--- src/rtl/tessia_alu_pkg.sv ---
// Shared opcode, flag-index and width definitions for the Tessia ALU responder.
package tessia_alu_pkg;

  localparam int unsigned CTRL_W  = 4;
  localparam int unsigned FLAGS_W = 4;

  typedef enum logic [CTRL_W-1:0] {
    OP_ADD = 4'd0,
    OP_SUB = 4'd1,
    OP_AND = 4'd2,
    OP_OR  = 4'd3,
    OP_XOR = 4'd4,
    OP_SLL = 4'd5,
    OP_SRA = 4'd6,
    OP_MUL = 4'd7
  } alu_op_e;

  localparam int unsigned FLAG_NEG   = 3;
  localparam int unsigned FLAG_ZERO  = 2;
  localparam int unsigned FLAG_CARRY = 1;
  localparam int unsigned FLAG_OVF   = 0;

  localparam logic [FLAGS_W-1:0] ILLEGAL_FLAGS = 4'b0100;

endpackage

--- src/rtl/alu_compute.sv ---
// Combinational ALU datapath between the operand stage and the response stage.
module alu_compute
  import tessia_alu_pkg::*;
#(
  parameter int unsigned N = 8
) (
  input  logic [N-1:0]       a,
  input  logic [N-1:0]       b,
  input  logic [CTRL_W-1:0]  ctrl,
  output logic [N-1:0]       result,
  output logic [FLAGS_W-1:0] flags,
  output logic               illegal
);

  localparam int unsigned SH_W = $clog2(N);

  logic [N:0]      sum;
  logic [N:0]      diff;
  logic [2*N-1:0]  prod;
  logic [SH_W-1:0] sh;
  logic            carry;
  logic            ovf;

  assign sum  = {1'b0, a} + {1'b0, b};
  assign diff = {1'b0, a} - {1'b0, b};
  // Sign-extended operands make the low 2N bits equal the signed product.
  assign prod = {{N{a[N-1]}}, a} * {{N{b[N-1]}}, b};
  assign sh   = b[SH_W-1:0];

  always_comb begin
    result  = '0;
    carry   = 1'b0;
    ovf     = 1'b0;
    illegal = 1'b0;
    flags   = '0;
    case (ctrl)
      OP_ADD: begin
        result = sum[N-1:0];
        carry  = sum[N];
        ovf    = (a[N-1] == b[N-1]) && (sum[N-1] != a[N-1]);
      end
      OP_SUB: begin
        result = diff[N-1:0];
        carry  = !diff[N];
        ovf    = (a[N-1] != b[N-1]) && (diff[N-1] != a[N-1]);
      end
      OP_AND: result = a & b;
      OP_OR:  result = a | b;
      OP_XOR: result = a ^ b;
      OP_SLL: result = a << sh;
      OP_SRA: result = N'($signed(a) >>> sh);
      OP_MUL: begin
        result = prod[N-1:0];
        ovf    = (prod[2*N-1:N-1] != {(N+1){prod[N-1]}});
      end
      default: illegal = 1'b1;
    endcase
    if (illegal) begin
      flags = ILLEGAL_FLAGS;
    end else begin
      flags[FLAG_NEG]   = result[N-1];
      flags[FLAG_ZERO]  = (result == '0);
      flags[FLAG_CARRY] = carry;
      flags[FLAG_OVF]   = ovf;
    end
  end

endmodule

--- src/rtl/alu_issue_responder.sv ---
// Two-stage valid/ready ALU responder: operand stage, compute, registered response stage.
module alu_issue_responder
  import tessia_alu_pkg::*;
#(
  parameter int unsigned N     = 8,
  parameter int unsigned CNT_W = 16
) (
  input  logic               clk,
  input  logic               rst_n,
  input  logic               req_valid,
  output logic               req_ready,
  input  logic [N-1:0]       req_a,
  input  logic [N-1:0]       req_b,
  input  logic [CTRL_W-1:0]  req_ctrl,
  output logic               rsp_valid,
  input  logic               rsp_ready,
  output logic [N-1:0]       rsp_result,
  output logic [FLAGS_W-1:0] rsp_flags,
  output logic               rsp_illegal,
  output logic [CNT_W-1:0]   op_count
);

  logic              s1_valid;
  logic [N-1:0]      s1_a;
  logic [N-1:0]      s1_b;
  logic [CTRL_W-1:0] s1_ctrl;

  logic [N-1:0]       alu_result;
  logic [FLAGS_W-1:0] alu_flags;
  logic               alu_illegal;

  logic s2_load_c;
  logic s1_adv_c;
  logic accept_c;

  // Stage 2 frees up when empty or draining; stage 1 frees up when it can move on.
  assign s2_load_c = !rsp_valid || rsp_ready;
  assign s1_adv_c  = s1_valid && s2_load_c;
  assign req_ready = rst_n && (!s1_valid || s1_adv_c);
  assign accept_c  = req_valid && req_ready;

  alu_compute #(.N(N)) u_compute (
    .a       (s1_a),
    .b       (s1_b),
    .ctrl    (s1_ctrl),
    .result  (alu_result),
    .flags   (alu_flags),
    .illegal (alu_illegal)
  );

  // Operand stage
  always_ff @(posedge clk) begin
    if (!rst_n) begin
      s1_valid <= 1'b0;
      s1_a     <= '0;
      s1_b     <= '0;
      s1_ctrl  <= '0;
    end else if (accept_c) begin
      s1_valid <= 1'b1;
      s1_a     <= req_a;
      s1_b     <= req_b;
      s1_ctrl  <= req_ctrl;
    end else if (s1_adv_c) begin
      s1_valid <= 1'b0;
    end
  end

  // Response stage; held while the consumer stalls
  always_ff @(posedge clk) begin
    if (!rst_n) begin
      rsp_valid   <= 1'b0;
      rsp_result  <= '0;
      rsp_flags   <= '0;
      rsp_illegal <= 1'b0;
    end else if (s2_load_c) begin
      rsp_valid <= s1_valid;
      if (s1_valid) begin
        rsp_result  <= alu_result;
        rsp_flags   <= alu_flags;
        rsp_illegal <= alu_illegal;
      end
    end
  end

  always_ff @(posedge clk) begin
    if (!rst_n) begin
      op_count <= '0;
    end else if (accept_c) begin
      op_count <= op_count + CNT_W'(1);
    end
  end

endmodule

--- config.mk ---
export PLATFORM = ihp-sg13g2
export DESIGN_NAME = alu_issue_responder
export DESIGN_NICKNAME = d
export VERILOG_FILES = /design/src/rtl/tessia_alu_pkg.sv /design/src/rtl/alu_compute.sv /design/src/rtl/alu_issue_responder.sv
export SDC_FILE = /design/constraint.sdc
export NUM_CORES = 1
export LEC_CHECK = 0
export CAP_MARGIN = 20
export CORE_MARGIN = 20
export CORE_UTILIZATION = 30
export DETAILED_ROUTE_END_ITERATION = 16
export DONT_BUFFER_PORTS = 1
export PLACE_DENSITY_LB_ADDON = 0.12
export SYNTH_ARGS = -nofsm -noshare
export SYNTH_HDL_FRONTEND = slang
export SYNTH_SLANG_ARGS = --single-unit
export TNS_END_PERCENT = 10
--- constraint.sdc ---
create_clock -name clk -period 3.11 [get_ports clk]
set_clock_uncertainty 0.15 [all_clocks]
set_input_delay 0.622 -clock clk [delete_from_list [all_inputs] [get_ports clk]]
set_output_delay 0.622 -clock clk [all_outputs]
set_load 0.05 [all_outputs]
# After elaboration in Yosys (flattened, before gate mapping)

Index checks and enable logic that the tools add are counted.
Widths: inputs -> output; s select.

Add/sub/neg operators: 3
Multipliers: 1
Equal/unequal tests: 12
Shifts and indexed selects: 2
Muxes and demuxes: 7
Bitwise logic cells: 3
Reduce and logical (&&, ||, !) cells: 15

Operators with widths:

| operator              | number |
|---|---|
| $pmux 8 s8            | 1 |
| $add 16x1->16 const B | 1 |
| $eq 4x3->1 const B    | 4 |
| $mul 8x8->16          | 1 |
| $add 8x8->9           | 1 |
| $sub 8x8->9           | 1 |
| $and 8x8->8           | 1 |
| $eq 4x2->1 const B    | 2 |
| $logic_not 8->1       | 1 |
| $ne 8x8->1            | 1 |
| $or 8x8->8            | 1 |
| $reduce_or 8->1       | 1 |
| $shl 8x3->8           | 1 |
| $sshr 8x3->8          | 1 |
| $xor 8x8->8           | 1 |
| $logic_and 1x1->1     | 5 |
| $eq 4x1->1 const B    | 1 |
| $logic_not 4->1       | 1 |
| $mux 4                | 1 |
| $logic_not 1->1       | 3 |
| $mux 1                | 3 |
| $ne 1x1->1            | 3 |
| $pmux 1 s3            | 1 |
| $logic_or 1x1->1      | 2 |
| 4 further kinds       | 4 |

Register bits: 51
Input bits: 24
Output and inout port bits: 31

# Longest topological paths before layout

Gate-level depths: netlist of run 1.

Depth after elaboration: 7
Mapped depth: 21

# Hierarchy

A second synthesis of run 1 with hierarchy kept.

Cell total of the unflattened synthesis: 1113
Area, all modules: 13535.8 um2

By module, submodules not included:

| module              | times used | cells an instance | area each (um2) |
|---|---|---|---|
| alu_compute         | 1          | 888               | 9350.0 |
| alu_issue_responder | 1          | 225               | 4185.8 |

# Least setup slack after synthesis of run 1

OpenSTA, ideal clock, no wires.

Kind: in2reg
Start: input rst_n
End: register op_count[15]
Library setup time: 0.122 ns
Arrival time: 2.880 ns
Required time: 2.838 ns
Path slack: -0.042 ns
Cell stages on the path: 16
Path buffers: 2
Path through: buf_1 > inv_1 > a21oi_1 > and2_1 > buf_1 > and4_1 > and2_1 > nand3_1 > nor2_1 > nand3_1 > nor2_1 > nand3_1 > nor2_1 > nand3_1 > xor2_1 > nor2_1

Cells in the longest elaborated chain, start to end: 2

Ends and longest elaborated chain:

| element                | RTL line                  | text |
|---|---|---|
| start: declaration     | alu_issue_responder.sv:9  | `input logic rst_n,` |
| $logic_and 1x1->1      | alu_issue_responder.sv:39 | `assign req_ready = rst_n && (!s1_valid \|\| s1_adv_c);` |
| net req_ready          | alu_issue_responder.sv:11 | `output logic req_ready,` |
| $logic_and 1x1->1      | alu_issue_responder.sv:40 | `assign accept_c = req_valid && req_ready;` |
| end signal: assignment | alu_issue_responder.sv:89 | `op_count <= op_count + CNT_W'(1);` |
| end: declaration       | alu_issue_responder.sv:20 | `output logic [CNT_W-1:0] op_count` |

The timed path passes the listed nets, and every way through them passes these cells.
A chain may end at the register's enable or synchronous reset.

# Worst setup path after layout of run 1

Start: register s1_a[3]
End: register rsp_flags[0]

Cells in the longest elaborated chain, start to end: 5

Ends and longest elaborated chain:

| element                                              | RTL line                  | text |
|---|---|---|
| start: declaration                                   | alu_issue_responder.sv:24 | `logic [N-1:0] s1_a;` |
| start signal: assignment                             | alu_issue_responder.sv:60 | `s1_a <= req_a;` |
| branches (longest 3 deep; another with $mul 8x8->16) | -                         |  |
| $pmux 1 s3 *                                         | alu_compute.sv:36         | `case (ctrl)` |
| $mux 4 *                                             | alu_compute.sv:58         | `if (illegal) begin` |
| end signal: assignment                               | alu_issue_responder.sv:79 | `rsp_flags <= alu_flags;` |
| end: declaration                                     | alu_issue_responder.sv:18 | `output logic [FLAGS_W-1:0] rsp_flags,` |

Mark *: on every way between the ends.

==> results.md, run 1 <==
- Die height: 240 microns
- Most frequent cells in the layout: 146 x buf_1, 122 x o21ai_1, 111 x nand2_1
- DRT Metal2 WL: 16200 microns
- Fin. Hold Viols: 0
- GP Congestion: 0.497
- Routed len/inst: 26.1 microns
- Ranking of synthesized cells by area: dfrbpq_1 20%, xnor2_1 10%, o21ai_1 9.2%
- Top Metal Used: Metal4
- Min-delay src: s1_b[4]$_SDFFE_PN0P_
- Worst r2r src: s1_a[3]$_SDFFE_PN0P_
- End-of-flow core utilization: 34.4%
- Total Power: 2.07 mW
- Top cell by count, worst path: a221oi_1
- Syn_area_per_cell: 11.8 sq um
- Total congestion overflow: 0
- Tap Cells: 0
- CORE AREA: 39200 sq um
- Post-DP HPWL: 25300 microns
- Commonest non-fill, non-tap cell in the layout: buf_1
- Worst setup SP type: flop
- Antenna violations before repair: 0
- R2R Setup Slk: 0.10 ns
- Max cap viols: 0
- Share of the synthesized area in the top cell type: 20.4%
- Die area: 57600 sq um
- Max-fanout violation count: 0
- Final slew viol count: 0
- Diode count: 0
- CP arrival: 2.92 ns
- RR Endpoint: rsp_flags[0]$_SDFFE_PN0P_
- Via-to-Cell Ratio: 5.99
- Final setup fails: 0
- Die Wd: 240 microns
- Worst-path fanout max: 8
- Hold slack: 0.190 ns
- Cell count after synthesis: 1016
- Worst-Margin Slew: 0.480 ns
- CTS Sinks: 50
- Post-synthesis register bit count: 50
- Worst Hold Endpoint: s1_b[4]$_SDFFE_PN0P_
- Via count: 7065
- Ports: 55
- Metal4 WL: 766 microns
- CTS tree: built
- Area Overhead vs Synth: 12.5%
- Post-Layout Cell Count: 1179
- Fraction of layout cells with a size suffix above 1: 6.36%
- Seq/Total Area, Yosys: 20.4%
- Worst min path class: reg -> reg
- Latest clock arrival within the worst-skew pair: 0.19 ns
- Maximum clock rate: 332 MHz
- Ys flop type: dfrbpq_1
- Final Cell Area: 13500 sq um
- GRT Util Overall: 7.13%
- Initial DRC count: 297
- Number of global-route vias before repair: 7044
- DP Area: 12900 sq um
- Cells along the critical path: buf_8 -> nand3b_1 -> a22oi_1 -> xnor2_1 -> nor2_1 -> buf_2 -> xnor2_1 -> xor2_1 -> a21oi_2 -> o21ai_1 -> a221oi_1 -> or4_1 -> a221oi_1 -> buf_1 -> o21ai_1 -> buf_1 -> nor3_1 -> nor2_1 -> a21oi_1 -> mux2_1 -> a221oi_1
- Cells after DPL: 1136
- CP Capture Type: flop
- Fin crit period: 3.01 ns
- Slowest-stage cell, CP: dfrbpq_2
- Std-Cell Rows: 52
- Slowest stage delay, CP: 0.26 ns
- Fin crit share: 96.8%
- Clk slew on worst S/H paths: 0.04 ns
- Clock root buffer: buf_8
- Synth area leader: dfrbpq_1
- Register-to-Register Path Depth: 21
- Relative slew slack: 80.9%
- Mapped cell area: 12000 sq um
- Total leakage power: 1640 nW
- Metal3 routed WL: 13900 microns
- DRC violations left: 0
- CTS Buf Count: 9
- # hold bufs at CTS: 0
- RSZ-0062 raised after global routing: true
- CTS H-tree lvls: 3
- Critical path type: reg -> reg
- Yosys warnings: 1
- DRT antenna net count: 0
- Maximum root-to-sink buffer count: 2
- Power Density: 154 nW/um^2
- Start point of the critical path: s1_a[3]$_SDFFE_PN0P_
- Status: completed
- Worst hold stages: 2
- Initial Util: 30.6%
- Yosys cell types: 35
- WP data required: 3.02 ns
- Worst VDD drop: 5.16 mV
- # nets final: 1199
- WL final: 30800 microns
- First-pass GRT wire length: 47800 microns
- Largest net degree at the start of global routing: 26
- Buffers added on ports: 0
- Pre-Repair DR Iteration Count: 5
==> stage by stage <==
| stage | worst slack, ns | setup TNS (ns) |
|---|---|---|
| 2_1_floorplan | 0.149 | 0 |
| 3_3_place_gp | 0.0498 | 0 |
| 3_5_place_dp | 0.0115 | 0 |
| 4_1_cts | 0.00432 | 0 |
| 5_1_grt | -0.0871 | -0.0871 |
| 6_report | 0.100 | 0 |
==> registers in the layout (all words and copies together) (netlist names) <==
name and cells:
op_count 16, rsp_valid 1, rsp_illegal 1, s1_ctrl 4
s1_valid 1, rsp_result 8, s1_a 8, s1_b 8
rsp_flags 3
==> metal layers <==
layer,vias up,global-route usage [%]
Metal5,-,0
Metal3,119,11.7
Metal2,3182,17.2
Metal4,0,0.181
Metal1,3764,-
==> cell type report <==
class,count,area (sq um)
timing repair buffer,185,1650
clock inverter,6,32.7
fill,2735,25800
multi-input combinational,824,8460
tie,50,363
sequential,50,2470
inverter,55,299
clock buffer,9,212
==> how the worst max path moves through the flow <==
stage / endpoint / slack (ns)
after detailed placement: rsp_flags[0]$_SDFFE_PN0P_ / 0.01
after global routing: rsp_flags[0]$_SDFFE_PN0P_ / -0.09
after CTS: rsp_flags[0]$_SDFFE_PN0P_ / 0.004
final: rsp_flags[0]$_SDFFE_PN0P_ / 0.10
after floorplan: op_count[15]$_SDFFE_PN0P_ / 0.15
after global placement: rsp_flags[0]$_SDFFE_PN0P_ / 0.05
==> worst max-delay path, delay by kind of cell (launching register included) <==
family | cells | cell delay [ns]
AOI/OAI and AO/OA | 8 | 0.83
and+or+nand+nor | 5 | 0.63
buffers and inverters | 4 | 0.47
xor gates and xnor gates | 3 | 0.42
DFF | 1 | 0.26
muxes | 1 | 0.12
==> power by group <==
part	total, mW	switching (mW)	internal (mW)
Sequential	0.956	0.0475	0.909
Combinational	0.698	0.405	0.293
Clock	0.419	0.198	0.219
Total	2.07	0.650	1.42
==> kinds of logic (layout without fill, tap and decap cells) <==
logic type | count (synthesis) | count (layout) | share of synthesized area [%]
multiplexers | 18 | 18 | 3.56
XOR/XNOR | 125 | 125 | 15.1
other | 1 | 50 | 0.0605
flip-flops | 50 | 50 | 20.4
AO/OA/AOI/OAI | 272 | 272 | 22.7
AND/OR/NAND/NOR | 409 | 409 | 28.9
buffers and inverters | 141 | 255 | 9.26
==> cells in the mapped netlist (4+ instances only) <==
cell	n
o21ai_1	122
nand2_1	115
buf_2	17
xnor2_1	85
nand2b_1	28
dfrbpq_1	50
buf_1	61
or3_1	4
xor2_1	40
nand3_1	49
nand3b_1	11
nor2_1	95
a21oi_1	73
or4_1	5
or2_1	14
a22oi_1	35
nor3_1	21
a221oi_1	18
inv_1	55
mux4_1	5
nor2b_1	19
buf_8	4
a21o_1	23
nand4_1	12
and2_1	23
mux2_1	13
==> repair_timing <==
| item | in CTS | in global routing |
|---|---|---|
| pin swaps | 1 | 36 |
| resized for setup | 1 | 39 |
| endpoints found under the hold margin | 0 | 0 |
| endpoints found under the setup margin | 1 | 1 |
| gates cloned | 0 | 0 |
| setup buffers | 0 | 28 |
No activity file was read; power rests on OpenSTA's default activity.
==> run 2, diff against run 1 <==
--- a/config.mk
+++ b/config.mk
@@ -11,6 +11,7 @@
 export DETAILED_ROUTE_END_ITERATION = 16
 export DONT_BUFFER_PORTS = 1
 export PLACE_DENSITY_LB_ADDON = 0.12
+export RECOVER_POWER = 50
 export SYNTH_ARGS = -nofsm -noshare
 export SYNTH_HDL_FRONTEND = slang
 export SYNTH_SLANG_ARGS = --single-unit
==> results.md, run 2 (same netlist as run 1, synthesis figures left out) <==
- Status: completed
- Top reg by flops: op_count
- Worst VDD drop: 5.16 mV (about the same)
- Max cap viols: 0 (unchanged)
- Buffers added on ports: 0 (unchanged)
- Max-fanout violation count: 0 (unchanged)
- Worst r2r src: s1_a[3]$_SDFFE_PN0P_
- Fin. Hold Viols: 0 (unchanged)
- Most frequent cells in the layout: 146 x buf_1, 122 x o21ai_1, 111 x nand2_1
- Pre-Repair DR Iteration Count: 5 (unchanged)
- Max FFs per register: 16 (unchanged)
- Total congestion overflow: 0 (unchanged)
- Min-delay src: s1_b[4]$_SDFFE_PN0P_
- Final setup fails: 0 (unchanged)
- RR Endpoint: rsp_flags[0]$_SDFFE_PN0P_
- Area Overhead vs Synth: 12.5% (about the same)
- CTS Sinks: 50 (unchanged)
- WP data required: 3.02 ns (about the same)
- Commonest non-fill, non-tap cell in the layout: buf_1
- Number of global-route vias before repair: 7044 (unchanged)
- CP arrival: 2.92 ns (about the same)
- GRT Util Overall: 7.13% (unchanged)
- Final slew viol count: 0 (unchanged)
- Fraction of layout cells with a size suffix above 1: 6.28% (-0.085 points)
- # fillers: 2735 (unchanged)
- Die area: 57600 sq um (unchanged)
- Worst-path fanout max: 8 (unchanged)
- CTS H-tree lvls: 3 (unchanged)
- Initial Util: 30.6% (unchanged)
- Clk slew on worst S/H paths: 0.04 ns (about the same)
- Worst-Margin Slew: 0.479 ns (-0.000137 ns)
- Latest clock arrival within the worst-skew pair: 0.19 ns (about the same)
- Antenna violations before repair: 0 (unchanged)
- Ports: 55 (unchanged)
- Top cell by count, worst path: a221oi_1
- Total leakage power: 1640 nW (about the same)
- Std-Cell Rows: 52 (unchanged)
- Hold slack: 0.190 ns (unchanged)
- Maximum root-to-sink buffer count: 2 (unchanged)
- WL final: 30800 microns (about the same)
- # nets final: 1199 (unchanged)
- Register-to-Register Path Depth: 21 (unchanged)
- Worst hold stages: 2 (unchanged)
- CORE AREA: 39200 sq um (unchanged)
- Setup TNS: 0 ns (unchanged)
- Worst min path class: reg -> reg
- Fin crit period: 3.01 ns (-0.00000700 ns)
- Tap Cells: 0 (unchanged)
- R2R Setup Slk: 0.10 ns (about the same)
- Total Power: 2.07 mW (about the same)
- Die Wd: 240 microns (unchanged)
- Slowest stage delay, CP: 0.26 ns (about the same)
- Reg area: 2470 sq um (unchanged)
- Via-to-Cell Ratio: 6.00 (about the same)
- Maximum clock rate: 332 MHz (about the same)
- Post-DP HPWL: 25300 microns (unchanged)
- Worst setup SP type: flop
- Clock root buffer: buf_8
- First-pass GRT wire length: 47800 microns (unchanged)
- Worst Hold Endpoint: s1_b[4]$_SDFFE_PN0P_
- GP Congestion: 0.497 (unchanged)
- Fin crit share: 96.8% (about the same)
- Die height: 240 microns (unchanged)
- Area of the multi-input gates: 8460 sq um (about the same)
- CTS Buf Count: 9 (unchanged)
- DRT antenna net count: 0 (unchanged)
- RSZ-0062 raised after global routing: true
- Largest net degree at the start of global routing: 26 (unchanged)
- Cells along the critical path: buf_8 -> nand3b_1 -> a22oi_1 -> xnor2_1 -> nor2_1 -> buf_2 -> xnor2_1 -> xor2_1 -> a21oi_2 -> o21ai_1 -> a221oi_1 -> or4_1 -> a221oi_1 -> buf_1 -> o21ai_1 -> buf_1 -> nor3_1 -> nor2_1 -> a21oi_1 -> mux2_1 -> a221oi_1
- Slowest-stage cell, CP: dfrbpq_2
- Diode count: 0 (unchanged)
- Start point of the critical path: s1_a[3]$_SDFFE_PN0P_
- Power Density: 154 nW/um^2 (about the same)
- CTS tree: built
- Via count: 7070 (+0.071%)
- Critical path type: reg -> reg
- CP Capture Type: flop
- Relative slew slack: 80.9% (about the same)
- Initial DRC count: 297 (unchanged)
- Routed len/inst: 26.1 microns (about the same)
- DRC violations left: 0 (unchanged)
[run 2: cell count changes in the layout (fill, tap and decap cells not counted)]
cell,delta
a21oi_1,+1
a21oi_2,-1
[run 2: layout make-up]
cell class | count | area share (%)
Multi-Input combinational cell | 824 | 62.7
Tie cell | 50 | 2.69
Clock buffer | 9 | 1.57
Sequential cell | 50 | 18.3
Timing Repair Buffer | 185 | 12.3
Clock inverter | 6 | 0.242
Inverter | 55 | 2.22
[run 2: power by group]
part	internal, mW	switching (mW)
Clock	0.219	0.198
Sequential	0.909	0.0472
Combinational	0.293	0.405
Total	1.42	0.650
[run 2: what timing repair did]
item | CTS | global route
cloned | 0 | 0
pin swaps | 1 | 36
hold buffers | 0 | 0
gates resized for setup | 1 | 39
setup buffers | 0 | 28
endpoints found under the hold margin | 0 | 0
endpoints found under the setup margin | 1 | 1
[run 2: worst max path at each step]
stage,to,slack (ns),cells after the start
global route,rsp_flags[0]$_SDFFE_PN0P_,-0.09,21
finish,rsp_flags[0]$_SDFFE_PN0P_,0.10,21
CTS,rsp_flags[0]$_SDFFE_PN0P_,0.004,17
detailed placement,rsp_flags[0]$_SDFFE_PN0P_,0.01,17
global placement,rsp_flags[0]$_SDFFE_PN0P_,0.05,17
floorplan,op_count[15]$_SDFFE_PN0P_,0.15,16
[run 2: per-stage QoR]
step           utilization [%]  instance area [sq um]  worst slack, ns  std cells
2_1_floorplan                -                  12400            0.149       1065
3_3_place_gp              32.8                  12900           0.0498       1136
3_5_place_dp              32.8                  12900           0.0115       1136
4_1_cts                   33.4                  13100          0.00432       1151
5_1_grt                   34.4                  13500          -0.0871       1179
6_report                  34.4                  13500            0.100       1179
[run 2: worst max-delay path: cells and delay by family (launching register included)]
kind                   cells  cell delay (ns)
multiplexers               1             0.12
flip-flops                 1             0.26
XOR/XNOR                   3             0.42
buffers and inverters      4             0.47
AO/OA/AOI/OAI              8             0.83
AND/OR/NAND/NOR            5             0.63
[run 2: metal layers]
layer | vias to the layer above | global-route usage, % | wire (microns)
Metal4 | 0 | 0.181 | 809
Metal3 | 127 | 11.7 | 13900
Metal2 | 3178 | 17.2 | 16100
Metal1 | 3765 | - | -
Metal5 | - | 0 | 0
==> run 3, diff against run 2 <==
--- a/config.mk
+++ b/config.mk
@@ -10,7 +10,6 @@
 export CORE_UTILIZATION = 30
 export DETAILED_ROUTE_END_ITERATION = 16
 export DONT_BUFFER_PORTS = 1
-export PLACE_DENSITY_LB_ADDON = 0.12
 export RECOVER_POWER = 50
 export SYNTH_ARGS = -nofsm -noshare
 export SYNTH_HDL_FRONTEND = slang
==> results.md, run 3 (same netlist as run 1, synthesis figures left out) <==
- Status: completed
- Worst-Margin Slew: 0.477 ns (-0.00259 ns)
- DRT antenna net count: 0 (unchanged)
- Routed len/inst: 23.6 microns (-9.7%)
- # nets final: 1209 (+0.83%)
- Sw frac: 30.8% (-0.51 points)
- Max FFs per register: 16 (unchanged)
- Initial DRC count: 419 (+41%)
- Total leakage power: 1650 nW (+0.73%)
- Clk slew on worst S/H paths: 0.04 ns (about the same)
- Reg area: 2470 sq um (+0.15%)
- Max-fanout violation count: 0 (unchanged)
- DRC violations left: 0 (unchanged)
- Post-DP HPWL: 22600 microns (-11%)
- Worst r2r src: s1_a[2]$_SDFFE_PN0P_
- # fillers: 2670 (-2.4%)
- CP Capture Type: flop
- CP arrival: 3.00 ns (+0.08 ns)
- Area of the multi-input gates: 8460 sq um (about the same)
- Die height: 240 microns (unchanged)
- Max cap viols: 0 (unchanged)
- WL final: 28100 microns (-8.9%)
- Final slew viol count: 0 (unchanged)
- GRT Util Overall: 6.32% (-0.82 points)
- Worst setup SP type: flop
- CTS tree: built
- RSZ-0062 raised after global routing: true
- RR Endpoint: rsp_flags[0]$_SDFFE_PN0P_
- Number of global-route vias before repair: 6916 (-1.8%)
- GP Congestion: 0.519 (+4.6%)
- # hold bufs at CTS: 0 (unchanged)
- Buffers added on ports: 0 (unchanged)
- Ports: 55 (unchanged)
- Pint: 1.42 mW (-0.28%)
- R2R Setup Slk: 0.008 ns (-0.09 ns)
- CTS Buf Count: 9 (unchanged)
- Initial Util: 30.6% (unchanged)
- Sw power: 633 uW (-2.6%)
- Total congestion overflow: 0 (unchanged)
- Fin crit share: 99.7% (+3.0 points)
- Clock Power Share: 20.0% (-0.2 points)
- CTS Sinks: 50 (unchanged)
- Reg power frac: 46.7% (+0.6 points)
- Register-to-Register Path Depth: 23 (+9.5%)
- Via count: 7210 (+2.0%)
- Final setup fails: 0 (unchanged)
- Combinational share of power: 33.3% (-0.4 points)
- Worst min path class: reg -> reg
- Maximum clock rate: 322 MHz (-3.0%)
- Worst hold stages: 2 (unchanged)
- DP Area: 12800 sq um (-0.62%)
- Largest net degree at the start of global routing: 26 (unchanged)
- Diode count: 0 (unchanged)
- Critical path type: reg -> reg
- Fin. Hold Viols: 0 (unchanged)
- Setup TNS: 0 ns (unchanged)
- First-pass GRT wire length: 44100 microns (-7.7%)
- Worst-path fanout max: 7 (-1)
- Min-delay src: s1_ctrl[1]$_SDFFE_PN0P_
- Std-Cell Rows: 52 (unchanged)
- Maximum root-to-sink buffer count: 2 (unchanged)
- Worst VDD drop: 4.08 mV (-21%)
- Most frequent cells in the layout: 165 x buf_1, 122 x o21ai_1, 111 x nand2_1
- CTS H-tree lvls: 3 (unchanged)
- Top reg by flops: op_count
- CORE AREA: 39200 sq um (unchanged)
- Worst Hold Endpoint: s1_ctrl[1]$_SDFFE_PN0P_
- Via-to-Cell Ratio: 6.06 (+1.1%)
- Tap Cells: 0 (unchanged)
- Latest clock arrival within the worst-skew pair: 0.18 ns (about the same)
- Final Cell Area: 13500 sq um (+0.20%)
- WP data required: 3.01 ns (about the same)
- Area Overhead vs Synth: 12.7%
- Die Wd: 240 microns (unchanged)
- Clock root buffer: buf_8
- Commonest non-fill, non-tap cell in the layout: buf_1
- Die area: 57600 sq um (unchanged)
- Power Density: 152 nW/um^2 (-1.2%)
- Antenna violations before repair: 0 (unchanged)
- Relative slew slack: 81.0% (+0.10 points)
- Fin crit period: 3.10 ns (+0.0919 ns)
- Pre-Repair DR Iteration Count: 5 (unchanged)
- Fraction of layout cells with a size suffix above 1: 5.63% (-0.64 points)
[run 3: cell count changes in the layout (fill, tap and decap cells not counted)]
cell,previous run,this run
dfrbpq_2,11,13
and2_2,1,0
buf_2,22,14
a21oi_1,72,71
buf_16,1,0
and2_1,22,23
buf_1,146,165
a21oi_2,2,3
dfrbpq_1,39,37
[run 3: through the flow]
| stage | power, mW | cells | utilization, % | setup WS [ns] | hold slack [ns] |
|---|---|---|---|---|---|
| floorplan | 1.44 | 1065 | - | 0.149 | 0.171 |
| global placement | 1.59 | 1131 | 32.5 | 0.0553 | 0.169 |
| detailed placement | 1.60 | 1131 | 32.5 | -0.0371 | 0.175 |
| CTS | 2.03 | 1163 | 33.6 | 0.00214 | 0.183 |
| global route | 2.17 | 1189 | 34.4 | -0.178 | 0.227 |
| finish | 2.05 | 1189 | 34.4 | 0.00846 | 0.182 |
[run 3: how the worst max path moves through the flow]
stage	from	end	depth (start not counted)	slack [ns]
finish	s1_a[2]$_SDFFE_PN0P_	rsp_flags[0]$_SDFFE_PN0P_	23	0.008
global route	s1_a[2]$_SDFFE_PN0P_	rsp_flags[0]$_SDFFE_PN0P_	23	-0.18
CTS	s1_b[0]$_SDFFE_PN0P_	rsp_flags[0]$_SDFFE_PN0P_	19	0.002
detailed placement	s1_b[4]$_SDFFE_PN0P_	rsp_flags[0]$_SDFFE_PN0P_	18	-0.04
global placement	s1_b[3]$_SDFFE_PN0P_	rsp_flags[0]$_SDFFE_PN0P_	18	0.06
floorplan	rst_n	op_count[15]$_SDFFE_PN0P_	16	0.15
[run 3: repair_timing]
| item | in CTS | in global routing |
|---|---|---|
| setup buffers | 17 | 26 |
| endpoints found under the setup margin | 1 | 1 |
| pin swaps | 17 | 37 |
| resized for setup | 13 | 23 |
[run 3: final cells by class]
class                      instances  area share, %
clock inverter                     6          0.242
tie                               50           2.68
clock buffer                       9           1.57
inverter                          55           2.21
sequential                        50           18.3
multi-input combinational        824           62.6
timing repair buffer             195           12.4
[run 3: per-layer routing]
| metal | vias up | part of all wire [%] | routed length [microns] | GRT usage (%) |
|---|---|---|---|---|
| Metal5 | - | 0.12 | 35 | 0 |
| Metal2 | 3244 | 52 | 14500 | 15.6 |
| Metal3 | 182 | 44 | 12400 | 10.2 |
| Metal1 | 3780 | - | - | - |
| Metal4 | 4 | 3.7 | 1050 | 0.0377 |
[run 3: critical path: stages, from the launching register on]
cell      delay (ns)
dfrbpq_2        0.24
buf_2           0.13
nand2_1         0.10
o21ai_1         0.07
o21ai_1         0.15
xnor2_1         0.14
xnor2_1         0.15
a221oi_1        0.21
nand2b_1        0.13
xnor2_1         0.12
buf_2           0.12
buf_1           0.07
buf_1           0.07
buf_1           0.06
buf_1           0.07
xnor2_1         0.14
nand2b_1        0.09
o21ai_1         0.11
a22oi_1         0.09
mux2_1          0.13
or3_1           0.15
a21o_1          0.11
a21oi_1         0.07
a221oi_1        0.08
[run 3: power groups by stage]
stage                     Sequential (mW)  Clock (mW)  Combinational (mW)
final                               0.959       0.410               0.682
after global routing                0.962       0.450               0.755
after CTS                           0.960       0.422               0.646
after detailed placement            0.966           0               0.631
after global placement              0.966           0               0.622
after floorplan                     0.941           0               0.500
